$ cat src/rtl/xor_stream_descrambler_pkg.sv
// xor_stream_descrambler_pkg
//
// Purpose: constants and the keystream advance function shared by the
// descrambler and the upstream scrambler, so both ends regenerate exactly
// the same 32-bit Galois LFSR keystream.
//
// Contents:
//   WORD_W        - data word and LFSR width (32)
//   LFSR_POLY     - Galois tap mask for x^32+x^22+x^2+x+1
//   LFSR_ZERO_SUB - state used in place of an all-zero seed
//   lfsr_adv32()  - advance an LFSR state by 32 Galois steps
package xor_stream_descrambler_pkg;

    localparam int                WORD_W        = 32;
    localparam logic [WORD_W-1:0] LFSR_POLY     = 32'h80200003;
    localparam logic [WORD_W-1:0] LFSR_ZERO_SUB = 32'h00000001;

    // One keystream word consumes 32 shift steps; each step shifts right and
    // folds the tap mask in whenever a one falls out of the low end.
    function automatic logic [WORD_W-1:0] lfsr_adv32(
        input logic [WORD_W-1:0] state,
        input logic [WORD_W-1:0] poly
    );
        logic [WORD_W-1:0] s;
        s = state;
        for (int i = 0; i < WORD_W; i++) begin
            if (s[0]) begin
                s = (s >> 1) ^ poly;
            end else begin
                s = s >> 1;
            end
        end
        return s;
    endfunction

endpackage

$ cat src/rtl/lfsr32_keygen.sv
// lfsr32_keygen
//
// Purpose: owns the 32-bit keystream LFSR. Loads a seed (with zero
// substitution, since the all-zero state never leaves zero) and advances
// by one full keystream word whenever enabled.
//
// Ports:
//   clk   in   system clock
//   rst   in   synchronous active-high reset, state returns to LFSR_ZERO_SUB
//   load  in   load seed this cycle (wins over adv)
//   seed  in   32-bit seed value
//   adv   in   advance the state by 32 Galois steps
//   lfsr  out  current keystream word (state before any advance)
module lfsr32_keygen
    import xor_stream_descrambler_pkg::*;
#(
    parameter logic [WORD_W-1:0] POLY = LFSR_POLY
) (
    input  logic              clk,
    input  logic              rst,
    input  logic              load,
    input  logic [WORD_W-1:0] seed,
    input  logic              adv,
    output logic [WORD_W-1:0] lfsr
);

    logic [WORD_W-1:0] lfsr_q;
    logic [WORD_W-1:0] lfsr_d;

    always_comb begin
        lfsr_d = lfsr_q;
        if (load) begin
            lfsr_d = (seed == '0) ? LFSR_ZERO_SUB : seed;
        end else if (adv) begin
            lfsr_d = lfsr_adv32(lfsr_q, POLY);
        end
    end

    always_ff @(posedge clk) begin
        if (rst) begin
            lfsr_q <= LFSR_ZERO_SUB;
        end else begin
            lfsr_q <= lfsr_d;
        end
    end

    assign lfsr = lfsr_q;

endmodule

$ cat src/rtl/xor_stream_descrambler.sv
// xor_stream_descrambler
//
// Purpose: recovers plaintext from a word stream that was XORed with an LFSR
// keystream upstream. Each accepted word is XORed with the current keystream
// word and presented through a single registered valid/ready output stage.
//
// Ports:
//   clk         in   system clock
//   rst         in   synchronous active-high reset
//   seed_load   in   load seed into the keystream generator; blocks input
//   seed        in   keystream seed
//   in_valid    in   in_data valid
//   in_ready    out  word accepted this cycle when in_valid is also high
//   in_data     in   scrambled word
//   out_valid   out  out_data valid
//   out_ready   in   consumer takes out_data
//   out_data    out  descrambled word
//   word_count  out  words accepted since reset/seed load (saturating)
//
// Build option: define DESCRAMBLER_WORD_COUNT_EN to build the word counter;
// without it word_count is tied to zero. Data behaviour is the same.
module xor_stream_descrambler
    import xor_stream_descrambler_pkg::*;
#(
    parameter int                WIDTH = 32,
    parameter logic [WORD_W-1:0] POLY  = LFSR_POLY
) (
    input  logic             clk,
    input  logic             rst,
    input  logic             seed_load,
    input  logic [31:0]      seed,
    input  logic             in_valid,
    output logic             in_ready,
    input  logic [WIDTH-1:0] in_data,
    output logic             out_valid,
    input  logic             out_ready,
    output logic [WIDTH-1:0] out_data,
    output logic [15:0]      word_count
);

    logic              accept;
    logic [WORD_W-1:0] key;
    logic              out_valid_q;
    logic              out_valid_d;
    logic [WIDTH-1:0]  out_data_q;
    logic [WIDTH-1:0]  out_data_d;

    // Input is stalled during a seed load so no word ever straddles two seeds,
    // and otherwise whenever the output register cannot be refilled.
    assign in_ready = !seed_load && (!out_valid_q || out_ready);
    assign accept   = in_valid && in_ready;

    lfsr32_keygen #(
        .POLY (POLY)
    ) u_keygen (
        .clk  (clk),
        .rst  (rst),
        .load (seed_load),
        .seed (seed),
        .adv  (accept),
        .lfsr (key)
    );

    // A new word replaces the register even while the old one retires, which
    // keeps full-rate streaming bubble-free.
    always_comb begin
        out_data_d  = out_data_q;
        out_valid_d = out_valid_q;
        if (accept) begin
            out_data_d  = in_data ^ key;
            out_valid_d = 1'b1;
        end else if (out_valid_q && out_ready) begin
            out_valid_d = 1'b0;
        end
    end

    always_ff @(posedge clk) begin
        if (rst) begin
            out_valid_q <= 1'b0;
            out_data_q  <= '0;
        end else begin
            out_valid_q <= out_valid_d;
            out_data_q  <= out_data_d;
        end
    end

    assign out_valid = out_valid_q;
    assign out_data  = out_data_q;

`ifdef DESCRAMBLER_WORD_COUNT_EN
    logic [15:0] word_count_q;
    logic [15:0] word_count_d;

    // Count restarts with each seed so it tracks position in the keystream.
    always_comb begin
        word_count_d = word_count_q;
        if (seed_load) begin
            word_count_d = '0;
        end else if (accept && (word_count_q != 16'hFFFF)) begin
            word_count_d = word_count_q + 16'd1;
        end
    end

    always_ff @(posedge clk) begin
        if (rst) begin
            word_count_q <= '0;
        end else begin
            word_count_q <= word_count_d;
        end
    end

    assign word_count = word_count_q;
`else
    assign word_count = 16'h0000;
`endif

endmodule

$ cat config.mk
export PLATFORM = asap7
export DESIGN_NAME = xor_stream_descrambler
export DESIGN_NICKNAME = d
export VERILOG_FILES = /design/src/rtl/xor_stream_descrambler_pkg.sv /design/src/rtl/lfsr32_keygen.sv /design/src/rtl/xor_stream_descrambler.sv
export SDC_FILE = /design/constraint.sdc
export NUM_CORES = 1
export LEC_CHECK = 0
export BUFFER_PORTS_ARGS = -buffer_cell BUFx2_ASAP7_75t_R
export CAP_MARGIN = 20
export CORE_UTILIZATION = 56
export CORNER = BC
export DETAILED_ROUTE_END_ITERATION = 8
export PLACE_DENSITY = 0.81
export SYNTH_ARGS = -nofsm -noshare
export SYNTH_HDL_FRONTEND = slang
export SYNTH_SLANG_ARGS = --single-unit
$ cat constraint.sdc
# times in ps, capacitances in fF
create_clock -name clk -period 342 [get_ports clk]
set_input_delay 85.5 -clock clk [delete_from_list [all_inputs] [get_ports clk]]
set_output_delay 85.5 -clock clk [all_outputs]
set_load 0.5 [all_outputs]
Word level (Yosys, flattened, before mapping)

Cells that the tools add are included.

Bits in registers: 65
Latch bits: 0
Bits in writable memories: 0
ROM bits: 0
Input bits: 69
Output and inout port bits: 50
Logic and storage cells: 144
Memories kept: 0

$add $sub $neg: 0
Multipliers: 0
Div/mod/pow operators: 0
Magnitude comparators: 0
Equal/unequal tests: 0
Shift operators: 0
Multiplexer cells: 99
Bitwise gates (word level): 33
Reductions and logical operators: 9

Operators with widths:

| operator          | count |
|---|---|
| $mux 32           | 97 |
| $not 3->4         | 32 |
| $logic_not 32->1  | 1 |
| $xor 32x32->32    | 1 |
| $reduce_bool 2->1 | 2 |
| $logic_and 1x1->1 | 3 |
| $logic_not 1->1   | 2 |
| $mux 1            | 2 |
| $logic_or 1x1->1  | 1 |

Logic depth before layout (Yosys ltp)

Gate-level depths: netlist (run 1).

Depth in word-level cells: 130
Gate-level depth with buffers: 11
Depth with buffers taken out: 10

Cells and area by module

A second synthesis (run 1) with hierarchy kept.

Cell total of the unflattened synthesis: 532
Area total of the unflattened synthesis: 72.186 sq um

Modules (own cells, without submodules):

| module                 | instances | cells each | area an instance (sq um) | sequential area each (sq um) |
|---|---|---|---|---|
| lfsr32_keygen          | 1         | 330        | 43.711                   | 9.331 |
| xor_stream_descrambler | 1         | 202        | 28.475                   | 9.623 |

Least setup slack after synthesis (run 1)

No wires, ideal clock.

Path type: register to register
From: register u_keygen.lfsr_q[4] (netlist: u_keygen.lfsr[4])
To: register u_keygen.lfsr_q[31] (netlist: u_keygen.lfsr[31])
Setup time: 14.9 ps
Arrival: 301.6 ps
Required time: 327.1 ps
Path slack: 25.4 ps
Cell stages (with the launch flop): 11
Path buffers: 0
Clock period less this slack: 316.6 ps
Cell sequence: DFFHQNx1 -> XNOR2x2 -> XNOR2x2 -> XNOR2x1 -> XNOR2x1 -> XNOR2x1 -> XNOR2x1 -> XNOR2x2 -> XNOR2x1 -> AO221x1 -> AND2x4

Word-level cells in the longest chain between the ends: 111
Elaborated cells on any way between the ends: 124
Those cells by class: mux (96); bitwise (28)

RTL lines:

| what                                                  | line                             | text |
|---|---|---|
| from (decl)                                           | lfsr32_keygen.sv:27              | `logic [WORD_W-1:0] lfsr_q;` |
| from (signal assigned)                                | lfsr32_keygen.sv:43              | `lfsr_q <= lfsr_d;` |
| $mux 32 *                                             | xor_stream_descrambler_pkg.sv:27 | `if (s[0]) begin` |
| $mux 32 *                                             | lfsr32_keygen.sv:34              | `end else if (adv) begin` |
| $mux 32 *                                             | lfsr32_keygen.sv:32              | `if (load) begin` |
| $mux 32 *                                             | xor_stream_descrambler_pkg.sv:27 |  |
| $mux 32 *                                             | lfsr32_keygen.sv:34              |  |
| $mux 32 *                                             | lfsr32_keygen.sv:32              |  |
| $not 3->4 (no source line)                            | --                               |  |
| $mux 32 *                                             | xor_stream_descrambler_pkg.sv:27 |  |
| [... 95 more ...]                                     | --                               |  |
| $mux 32 *                                             | lfsr32_keygen.sv:32              |  |
| $not 3->4 (no source line) or $mux 32 (tied branches) | --                               |  |
| $mux 32 *                                             | xor_stream_descrambler_pkg.sv:27 |  |
| $mux 32 *                                             | lfsr32_keygen.sv:34              |  |
| $mux 32 *                                             | lfsr32_keygen.sv:32              |  |
| $mux 32 *                                             | xor_stream_descrambler_pkg.sv:27 |  |
| $mux 32 *                                             | lfsr32_keygen.sv:34              |  |
| $mux 32 *                                             | lfsr32_keygen.sv:32              |  |

Mark *: on every way between the ends. The rest lies on a longest branch, timed or not. The select of a mux whose other input is x is not followed.
A chain may end at the register's enable or synchronous reset.

Worst setup path in the final report (run 1)

Same ends and word-level chain as after synthesis.

==> results of run 1 <==
## logic make-up after synthesis
| kind of cell | Yosys count | synth area share |
|---|---|---|
| other | 1 | 0.000652 |
| xor gates and xnor gates | 148 | 0.360 |
| AOI/OAI and AO/OA | 84 | 0.153 |
| buffers and inverters | 89 | 0.0797 |
| DFF | 65 | 0.282 |
| and+or+nand+nor | 93 | 0.125 |
## layout make-up
| class | count | area share |
|---|---|---|
| multi-input cells | 325 | 0.557 |
| clock buffers | 14 | 0.0179 |
| repair buffers | 115 | 0.112 |
| flip-flops and latches | 65 | 0.247 |
| well taps | 80 | 0.0304 |
| tie cells | 16 | 0.00912 |
| inverters | 46 | 0.0262 |
## registers in the layout, summed over array words and instances, names as in the netlist
signal / count
out_data: 32
u_keygen.lfsr: 32
out_valid: 1
## synthesized netlist by cell type
cell type,instances
NOR2x1,24
AND2x2,17
XOR2x1,2
OAI21x1,2
AND2x4,1
TIELOx1,1
BUFx6f,2
OA21x2,7
INVx1,46
OA211x2,37
AO32x1,2
OR4x1,6
NAND2x1,39
XOR2x2,48
BUFx3,1
AOI211x1,1
XNOR2x2,72
DFFHQNx1,65
XNOR2x1,26
AOI21x1,4
AO21x1,7
BUFx4f,1
OR5x1,3
AO22x1,1
OR3x1,3
AO221x1,23
BUFx2,39
## final timing paths
path              slack (ps)  cells after the start           endpoint              start
hold / removal            47                      1  u_keygen.lfsr[18]  u_keygen.lfsr[18]
setup / recovery          10                     10  u_keygen.lfsr[31]   u_keygen.lfsr[4]
hold reg to reg           47                      1  u_keygen.lfsr[18]  u_keygen.lfsr[18]
setup reg to reg          10                     10  u_keygen.lfsr[31]   u_keygen.lfsr[4]
## metrics by stage
step / instance area, um^2 / worst slack (ps) / util / std cells
2_1_floorplan: 67.8 / 25.4 / - / 495
5_1_grt: 76.7 / 3.28 / 0.651 / 661
3_3_place_gp: 75.4 / 16.7 / 0.640 / 647
3_5_place_dp: 75.4 / 10.5 / 0.640 / 647
4_1_cts: 76.7 / 12.2 / 0.651 / 661
6_report: 76.7 / 10.5 / 0.651 / 661
## routing by layer
metal	GRT usage	wire length, um	vias up
M1	-	-	1686
M2	0.213	446	2344
M3	0.205	652	366
M4	0.0400	170	92
M5	0.0331	76	0
M6	0	0	0
M7	0	0	-
==> run metrics, run 1 <==
status finished, final reports clean; max_slew headroom 0.731; most frequent cells in the layout 105 x BUFx2, 72 x XNOR2x2, 65 x DFFHQNx1; Antenna Nets Post-Route 0; Fin Setup TNS 0 ps; Critical path buffers and inverters 0; Max Freq 3020 MHz; CP endpoint kind flop; largest net degree at the start of global routing 29; PortBufs 102; crit-path leading delay family XOR/XNOR gates; sequence of cells on the critical path XNOR2x2 > XNOR2x2 > XNOR2x1 > XNOR2x1 > XNOR2x1 > XNOR2x1 > XNOR2x2 > XNOR2x1 > AO221x1 > AND2x4; vias in the first global route 4329; Avg WL per Cell 2.03 um; Clk pin slew, worst setup/hold paths 15 ps; minimum clock period 332 ps; Die H 12.9 um; Post-CTS Setup Inserts 0; CTS Sinks 65; crit path max-delay cell type DFFHQNx1; share of cells above drive strength 1 0.535; CP arrival 375 ps; Fill cells 596; Warnings, synthesis 1; GRT Residual Overflow 0; worst hold margin 46.8 ps; sequential area share after synthesis 0.282; n_diodes 0; DR DRC count 0; core area 118 um^2; Min-Delay Path Class reg2reg; total number of vias 4488; First-pass DRT Iterations 6; Post-Synthesis Cells 480; Worst Skew 3.35 ps; mapped cell area 67.1 um^2; final WL 1.35 mm; first-pass GRT wire length 2.11 mm; CTS tree done; nets@finish 647; maximum buffer depth of the clock tree 2; Root Driver BUFx4; row cnt 40; CP peak stage delay 51 ps; commonest non-fill, non-tap cell in the layout BUFx2; Startpoint Class flop; Ports 119; crit path kind reg2reg; die area 168 um^2; Final HPWL DP 1.08 mm; Slew Limit Fails 0; RSZ-0062 raised after global routing false; Tot GR Track Use 0.100; Synth Register Bits 65; multi-input logic area 42.7 um^2; top-area cell type share of the netlist area 0.282; most area-consuming cells after synthesis DFFHQNx1 28%, XNOR2x2 17%, XOR2x2 11%; Synth cell types 27; Final period util 0.969; post_cts resized 0; gpl congestion 0.637; register area 19.0 um^2; worst slew pin tran 86.2 ps; Max-Cap Viols 0; initial DRC count 126; crit-path most repeated cell XNOR2x1; Area Overhead vs Synth 14.4%; crit-path max FO 7; Die Wd 12.9 um; Initial Utilization 0.570; detailed-route vias per instance 6.79; Final Hold Viols 0; Worst-Skew Late Latency 47 ps; Num CTS Buffers 9; hold_buf cts 0; post-synth top area cell DFFHQNx1; Setup Viol. Count Final 0; CTS H-tree lvls 3; synthesized area per cell 0.140 um^2; CP required 386 ps
Power of run 1 is not shown: default switching activity piles up to over one toggle a cycle in this logic, so the estimate is an artifact.
==> inputs of run 2 (changes only) <==
--- a/config.mk
+++ b/config.mk
@@ -5,12 +5,12 @@
 export SDC_FILE = /design/constraint.sdc
 export NUM_CORES = 1
 export LEC_CHECK = 0
-export BUFFER_PORTS_ARGS = -buffer_cell BUFx2_ASAP7_75t_R
 export CAP_MARGIN = 20
-export CORE_UTILIZATION = 56
+export CORE_UTILIZATION = 63
 export CORNER = BC
 export DETAILED_ROUTE_END_ITERATION = 8
-export PLACE_DENSITY = 0.81
+export DONT_BUFFER_PORTS = 1
+export PLACE_DENSITY = 0.79
 export SYNTH_ARGS = -nofsm -noshare
 export SYNTH_HDL_FRONTEND = slang
 export SYNTH_SLANG_ARGS = --single-unit
==> run 2 against run 1 <==
Die area down 9.4%. Worst setup slack better by 2.0 ps. Routed wire length is 1.9% lower. Register-to-register slack better by 2 ps. Sequential share of layout area is 2.6 points higher. Global-route usage up 0.60 points. Via count down 9.9%. Critical path depth unchanged. Largest cell class unchanged.
==> run metrics, run 2 (synthesis gave the netlist of run 1 again) <==
total number of vias 4042 (was 4488); post_cts resized 0 (unchanged); Die Wd 12.3 um (was 12.9 um); vias in the first global route 3767 (was 4329); Max-Cap Viols 0 (unchanged); DR DRC count 0 (unchanged); Clk pin slew, worst setup/hold paths 24 ps (was 15 ps); CTS H-tree lvls 3 (unchanged); Avg WL per Cell 2.38 um (was 2.03 um); Setup Viol. Count Final 0 (unchanged); hold_buf cts 0 (unchanged); final WL 1.32 mm (was 1.35 mm); crit-path most repeated cell XNOR2x1 (unchanged); Min-Delay Path Class in2reg (was reg2reg); CP arrival 369 ps (was 375 ps); CTS Sinks 65 (unchanged); CP required 382 ps (was 386 ps); largest net degree at the start of global routing 37 (was 29); RSZ-0062 raised after global routing false (unchanged); Ports 119 (unchanged); Final period util 0.964 (was 0.969); Final Hold Viols 0 (unchanged); Fill cells 513 (was 596); Slew Limit Fails 0 (unchanged); worst slew pin tran 104 ps (was 86.2 ps); Tot GR Track Use 0.106 (was 0.100); post-place setup slack 11.4 ps (was 10.5 ps); Fin Setup TNS 0 ps (unchanged); Final WS setup 12.5 ps (was 10.5 ps); crit path max-delay cell type DFFHQNx1 (unchanged); CP peak stage delay 56 ps (was 51 ps); most frequent cells in the layout 72 x XNOR2x2, 65 x DFFHQNx1, 48 x XOR2x2 (was 105 x BUFx2, 72 x XNOR2x2, 65 x DFFHQNx1); Die H 12.3 um (was 12.9 um); first-pass GRT wire length 1.99 mm (was 2.11 mm); CP endpoint kind flop (unchanged); Final HPWL DP 1.03 mm (was 1.08 mm); GRT Residual Overflow 0 (unchanged); die area 152 um^2 (was 168 um^2); Area Overhead vs Synth 3.43% (was 14.4%); final std cells w/o fill 554 (was 661); Layout Utilization 0.677 (was 0.651); CTS tree done (unchanged); crit-path leading delay family XOR/XNOR gates (unchanged); core area 102 um^2 (was 118 um^2); share of cells above drive strength 1 0.438 (was 0.535); sequence of cells on the critical path XNOR2x1 > XNOR2x2 > XNOR2x1 > XNOR2x1 > XNOR2x1 > XNOR2x1 > XNOR2x2 > XNOR2x1 > AO221x1 > AND2x4 (was XNOR2x2 > XNOR2x2 > XNOR2x1 > XNOR2x1 > XNOR2x1 > XNOR2x1 > XNOR2x2 > XNOR2x1 > AO221x1 > AND2x4); Antenna Nets Post-Route 0 (unchanged); nets@finish 544 (was 647); gpl congestion 0.617 (was 0.637); Critical path buffers and inverters 0 (unchanged); detailed-route vias per instance 7.30 (was 6.79); First-pass DRT Iterations 4 (was 6); initial DRC count 121 (was 126); multi-input logic area 42.7 um^2 (unchanged); Initial Utilization 0.655 (was 0.570); crit path kind reg2reg (unchanged); DRT M2 WL 427 um (was 446 um); maximum buffer depth of the clock tree 2 (unchanged); max_slew headroom 0.675 (was 0.731); status finished, final reports clean (unchanged); PortBufs 0 (was 102); row cnt 37 (was 40); Max Freq 3030 MHz (was 3020 MHz); minimum clock period 330 ps (was 332 ps); Worst Skew 3.56 ps (was 3.35 ps); n_diodes 0 (unchanged); Num CTS Buffers 9 (unchanged); dpl cells 538 (was 647); WL M4 172 um (was 170 um); Worst-Skew Late Latency 46 ps (was 47 ps); Startpoint Class flop (unchanged); commonest non-fill, non-tap cell in the layout XNOR2x2 (was BUFx2); M3 WL 599 um (was 652 um); crit-path max FO 7 (unchanged); WHS Path Cells 1 (unchanged); WP depth 10 (unchanged); register area 19.0 um^2 (unchanged); Post-CTS Setup Inserts 0 (unchanged); Root Driver BUFx2 (was BUFx4); Worst Reg-to-Reg Cells 10 (unchanged)
[run 2: changes by cell type in the layout (fill, tap and decap cells not counted), sizes merged]
cell  change
BUF     -101
[run 2: path summary, 6_finish.rpt]
kind                          start                end  slack (ps)
setup / recovery   u_keygen.lfsr[1]  u_keygen.lfsr[31]          12
hold / removal                  rst  u_keygen.lfsr[18]          32
setup reg to reg   u_keygen.lfsr[1]  u_keygen.lfsr[31]          12
hold reg to reg   u_keygen.lfsr[18]  u_keygen.lfsr[18]          48
[run 2: layout make-up]
cell class	instances	share of cell area
Tie cell	16	0.0101
Sequential cell	65	0.273
Clock buffer	16	0.0256
Multi-Input combinational cell	325	0.616
Tap cell	74	0.0311
Inverter	46	0.0290
Timing Repair Buffer	12	0.0151
[run 2: per-layer routing]
layer / vias to the layer above / global-route usage
M7: - / 0
M6: 0 / 0
M5: 2 / 0.0590
M4: 98 / 0.0447
M3: 328 / 0.202
M2: 2135 / 0.222
M1: 1479 / -
[run 2: stage by stage]
stage | cell area, um^2 | hold WS, ps
2_1_floorplan | 67.8 | 44.0
3_3_place_gp | 67.6 | 46.8
3_5_place_dp | 67.6 | 46.9
4_1_cts | 69.4 | 30.7
5_1_grt | 69.4 | 28.1
6_report | 69.4 | 32.3
Power of run 2 is left out for the same reason.
==> inputs of run 3 (changes only) <==
--- a/config.mk
+++ b/config.mk
@@ -10,7 +10,9 @@
 export CORNER = BC
 export DETAILED_ROUTE_END_ITERATION = 8
 export DONT_BUFFER_PORTS = 1
+export GPL_TIMING_DRIVEN = 0
 export PLACE_DENSITY = 0.79
 export SYNTH_ARGS = -nofsm -noshare
 export SYNTH_HDL_FRONTEND = slang
 export SYNTH_SLANG_ARGS = --single-unit
+export TNS_END_PERCENT = 20
==> run 3 against run 2 <==
Sequential share of layout area shrank 0.86 points. Utilization grew 2.3 points. Clock skew grew 1.2 ps. Via count grew 5.4%.
==> run metrics, run 3 (synthesis gave the netlist of run 1 again) <==
Avg WL per Cell 2.41 um (was 2.38 um); Max-Cap Viols 0 (unchanged); First-pass DRT Iterations 4 (unchanged); core area 102 um^2 (unchanged); die area 152 um^2 (unchanged); Clk pin slew, worst setup/hold paths 22 ps (was 24 ps); initial DRC count 128 (was 121); Initial Utilization 0.655 (unchanged); CTS Sinks 65 (unchanged); n_diodes 0 (unchanged); Tot GR Track Use 0.115 (was 0.106); status finished, final reports clean (unchanged); final WL 1.42 mm (was 1.32 mm); Die Wd 12.3 um (unchanged); GRT Residual Overflow 0 (unchanged); Final period util 0.963 (was 0.964); crit path kind reg2reg (unchanged); Die H 12.3 um (unchanged); Startpoint Class flop (unchanged); crit-path max FO 7 (unchanged); WL M4 194 um (was 172 um); M3 WL 657 um (was 599 um); first-pass GRT wire length 2.13 mm (was 1.99 mm); Fin Setup TNS 0 ps (unchanged); minimum clock period 329 ps (was 330 ps); Worst Skew 4.79 ps (was 3.56 ps); nets@finish 578 (was 544); Area Overhead vs Synth 6.89% (was 3.43%); Slew Limit Fails 0 (unchanged); CTS H-tree lvls 3 (unchanged); Min-Delay Path Class in2reg (unchanged); commonest non-fill, non-tap cell in the layout XNOR2x2 (unchanged); Final Hold Viols 0 (unchanged); total number of vias 4261 (was 4042); Ports 119 (unchanged); Max Freq 3040 MHz (was 3030 MHz); vias in the first global route 4013 (was 3767); Final HPWL DP 1.14 mm (was 1.03 mm); row cnt 37 (unchanged); hold_buf cts 0 (unchanged); CP required 381 ps (was 382 ps); RSZ-0062 raised after global routing false (unchanged); maximum buffer depth of the clock tree 2 (unchanged); PortBufs 0 (unchanged); max_slew headroom 0.800 (was 0.675); Num CTS Buffers 9 (unchanged); gpl congestion 0.648 (was 0.617); share of cells above drive strength 1 0.477 (was 0.438); Worst-Skew Late Latency 47 ps (was 46 ps); most frequent cells in the layout 72 x XNOR2x2, 64 x DFFHQNx1, 51 x BUFx2 (was 72 x XNOR2x2, 65 x DFFHQNx1, 48 x XOR2x2); CTS tree done (unchanged); largest net degree at the start of global routing 11 (was 37); worst slew pin tran 63.9 ps (was 104 ps); Antenna Nets Post-Route 0 (unchanged); CP endpoint kind flop (unchanged); Setup Viol. Count Final 0 (unchanged); CP arrival 368 ps (was 369 ps); DRT M2 WL 451 um (was 427 um); detailed-route vias per instance 7.25 (was 7.30); Root Driver BUFx2 (unchanged); DR DRC count 0 (unchanged)
## run 3: cell count changes in the layout (fill, tap and decap cells not counted), sizes merged
cell	change
INV	+1
BUF	+33
## run 3: worst max-delay path: stages, from the launching register on
cell and delay [ps]:
DFFHQNx1 41, BUFx6f 17, XNOR2x1 17, XNOR2x2 38, XNOR2x1 28, XNOR2x1 29, XNOR2x1 31, XNOR2x1 25
XNOR2x2 32, XNOR2x1 23, AO221x1 22, AND2x4 14
## run 3: path summary, 6_finish.rpt
kind / to / slack (ps) / from / depth (start not counted)
setup / recovery: u_keygen.lfsr[31] / 13 / u_keygen.lfsr[1] / 11
setup reg to reg: u_keygen.lfsr[31] / 13 / u_keygen.lfsr[1] / 11
hold / removal: u_keygen.lfsr[25] / 43 / seed[25] / 2
hold reg to reg: u_keygen.lfsr[18] / 47 / u_keygen.lfsr[18] / 1
## run 3: metrics by stage
stage	hold slack, ps	instance area (um^2)	setup slack [ps]	utilization	instances
after floorplan	44.0	67.8	25.4	-	495
after global placement	46.2	69.9	2.56	0.682	569
after detailed placement	46.3	69.9	0.0237	0.682	569
after CTS	41.1	71.4	2.97	0.697	585
after global routing	39.4	71.7	5.46	0.700	588
final	42.8	71.7	12.6	0.700	588
## run 3: final cells by class
| type | count | area (um^2) |
|---|---|---|
| multi-input cells | 325 | 42.7 |
| fillers | 519 | 30.8 |
| flip-flops and latches | 65 | 19.0 |
| plain buffers | 43 | 3.34 |
| well taps | 74 | 2.16 |
| inverters | 46 | 2.01 |
| clock buffers | 15 | 1.46 |
| tie cells | 16 | 0.700 |
| repair buffers | 3 | 0.262 |
| clock inverters | 1 | 0.0729 |
## run 3: layer usage
| metal | vias up | part of all wire | track usage |
|---|---|---|---|
| M5 | 0 | 0.078 | 0.0522 |
| M4 | 104 | 0.14 | 0.0436 |
| M6 | 0 | 0 | 0 |
| M2 | 2230 | 0.32 | 0.239 |
| M7 | - | 0 | 0 |
| M3 | 376 | 0.46 | 0.229 |
| M1 | 1551 | - | - |
## run 3: repair_timing
item,CTS,global route
gates resized for setup,0,1
setup buffers,0,3
endpoints found under the setup margin,0,5
Power of run 3 is left out for the same reason.
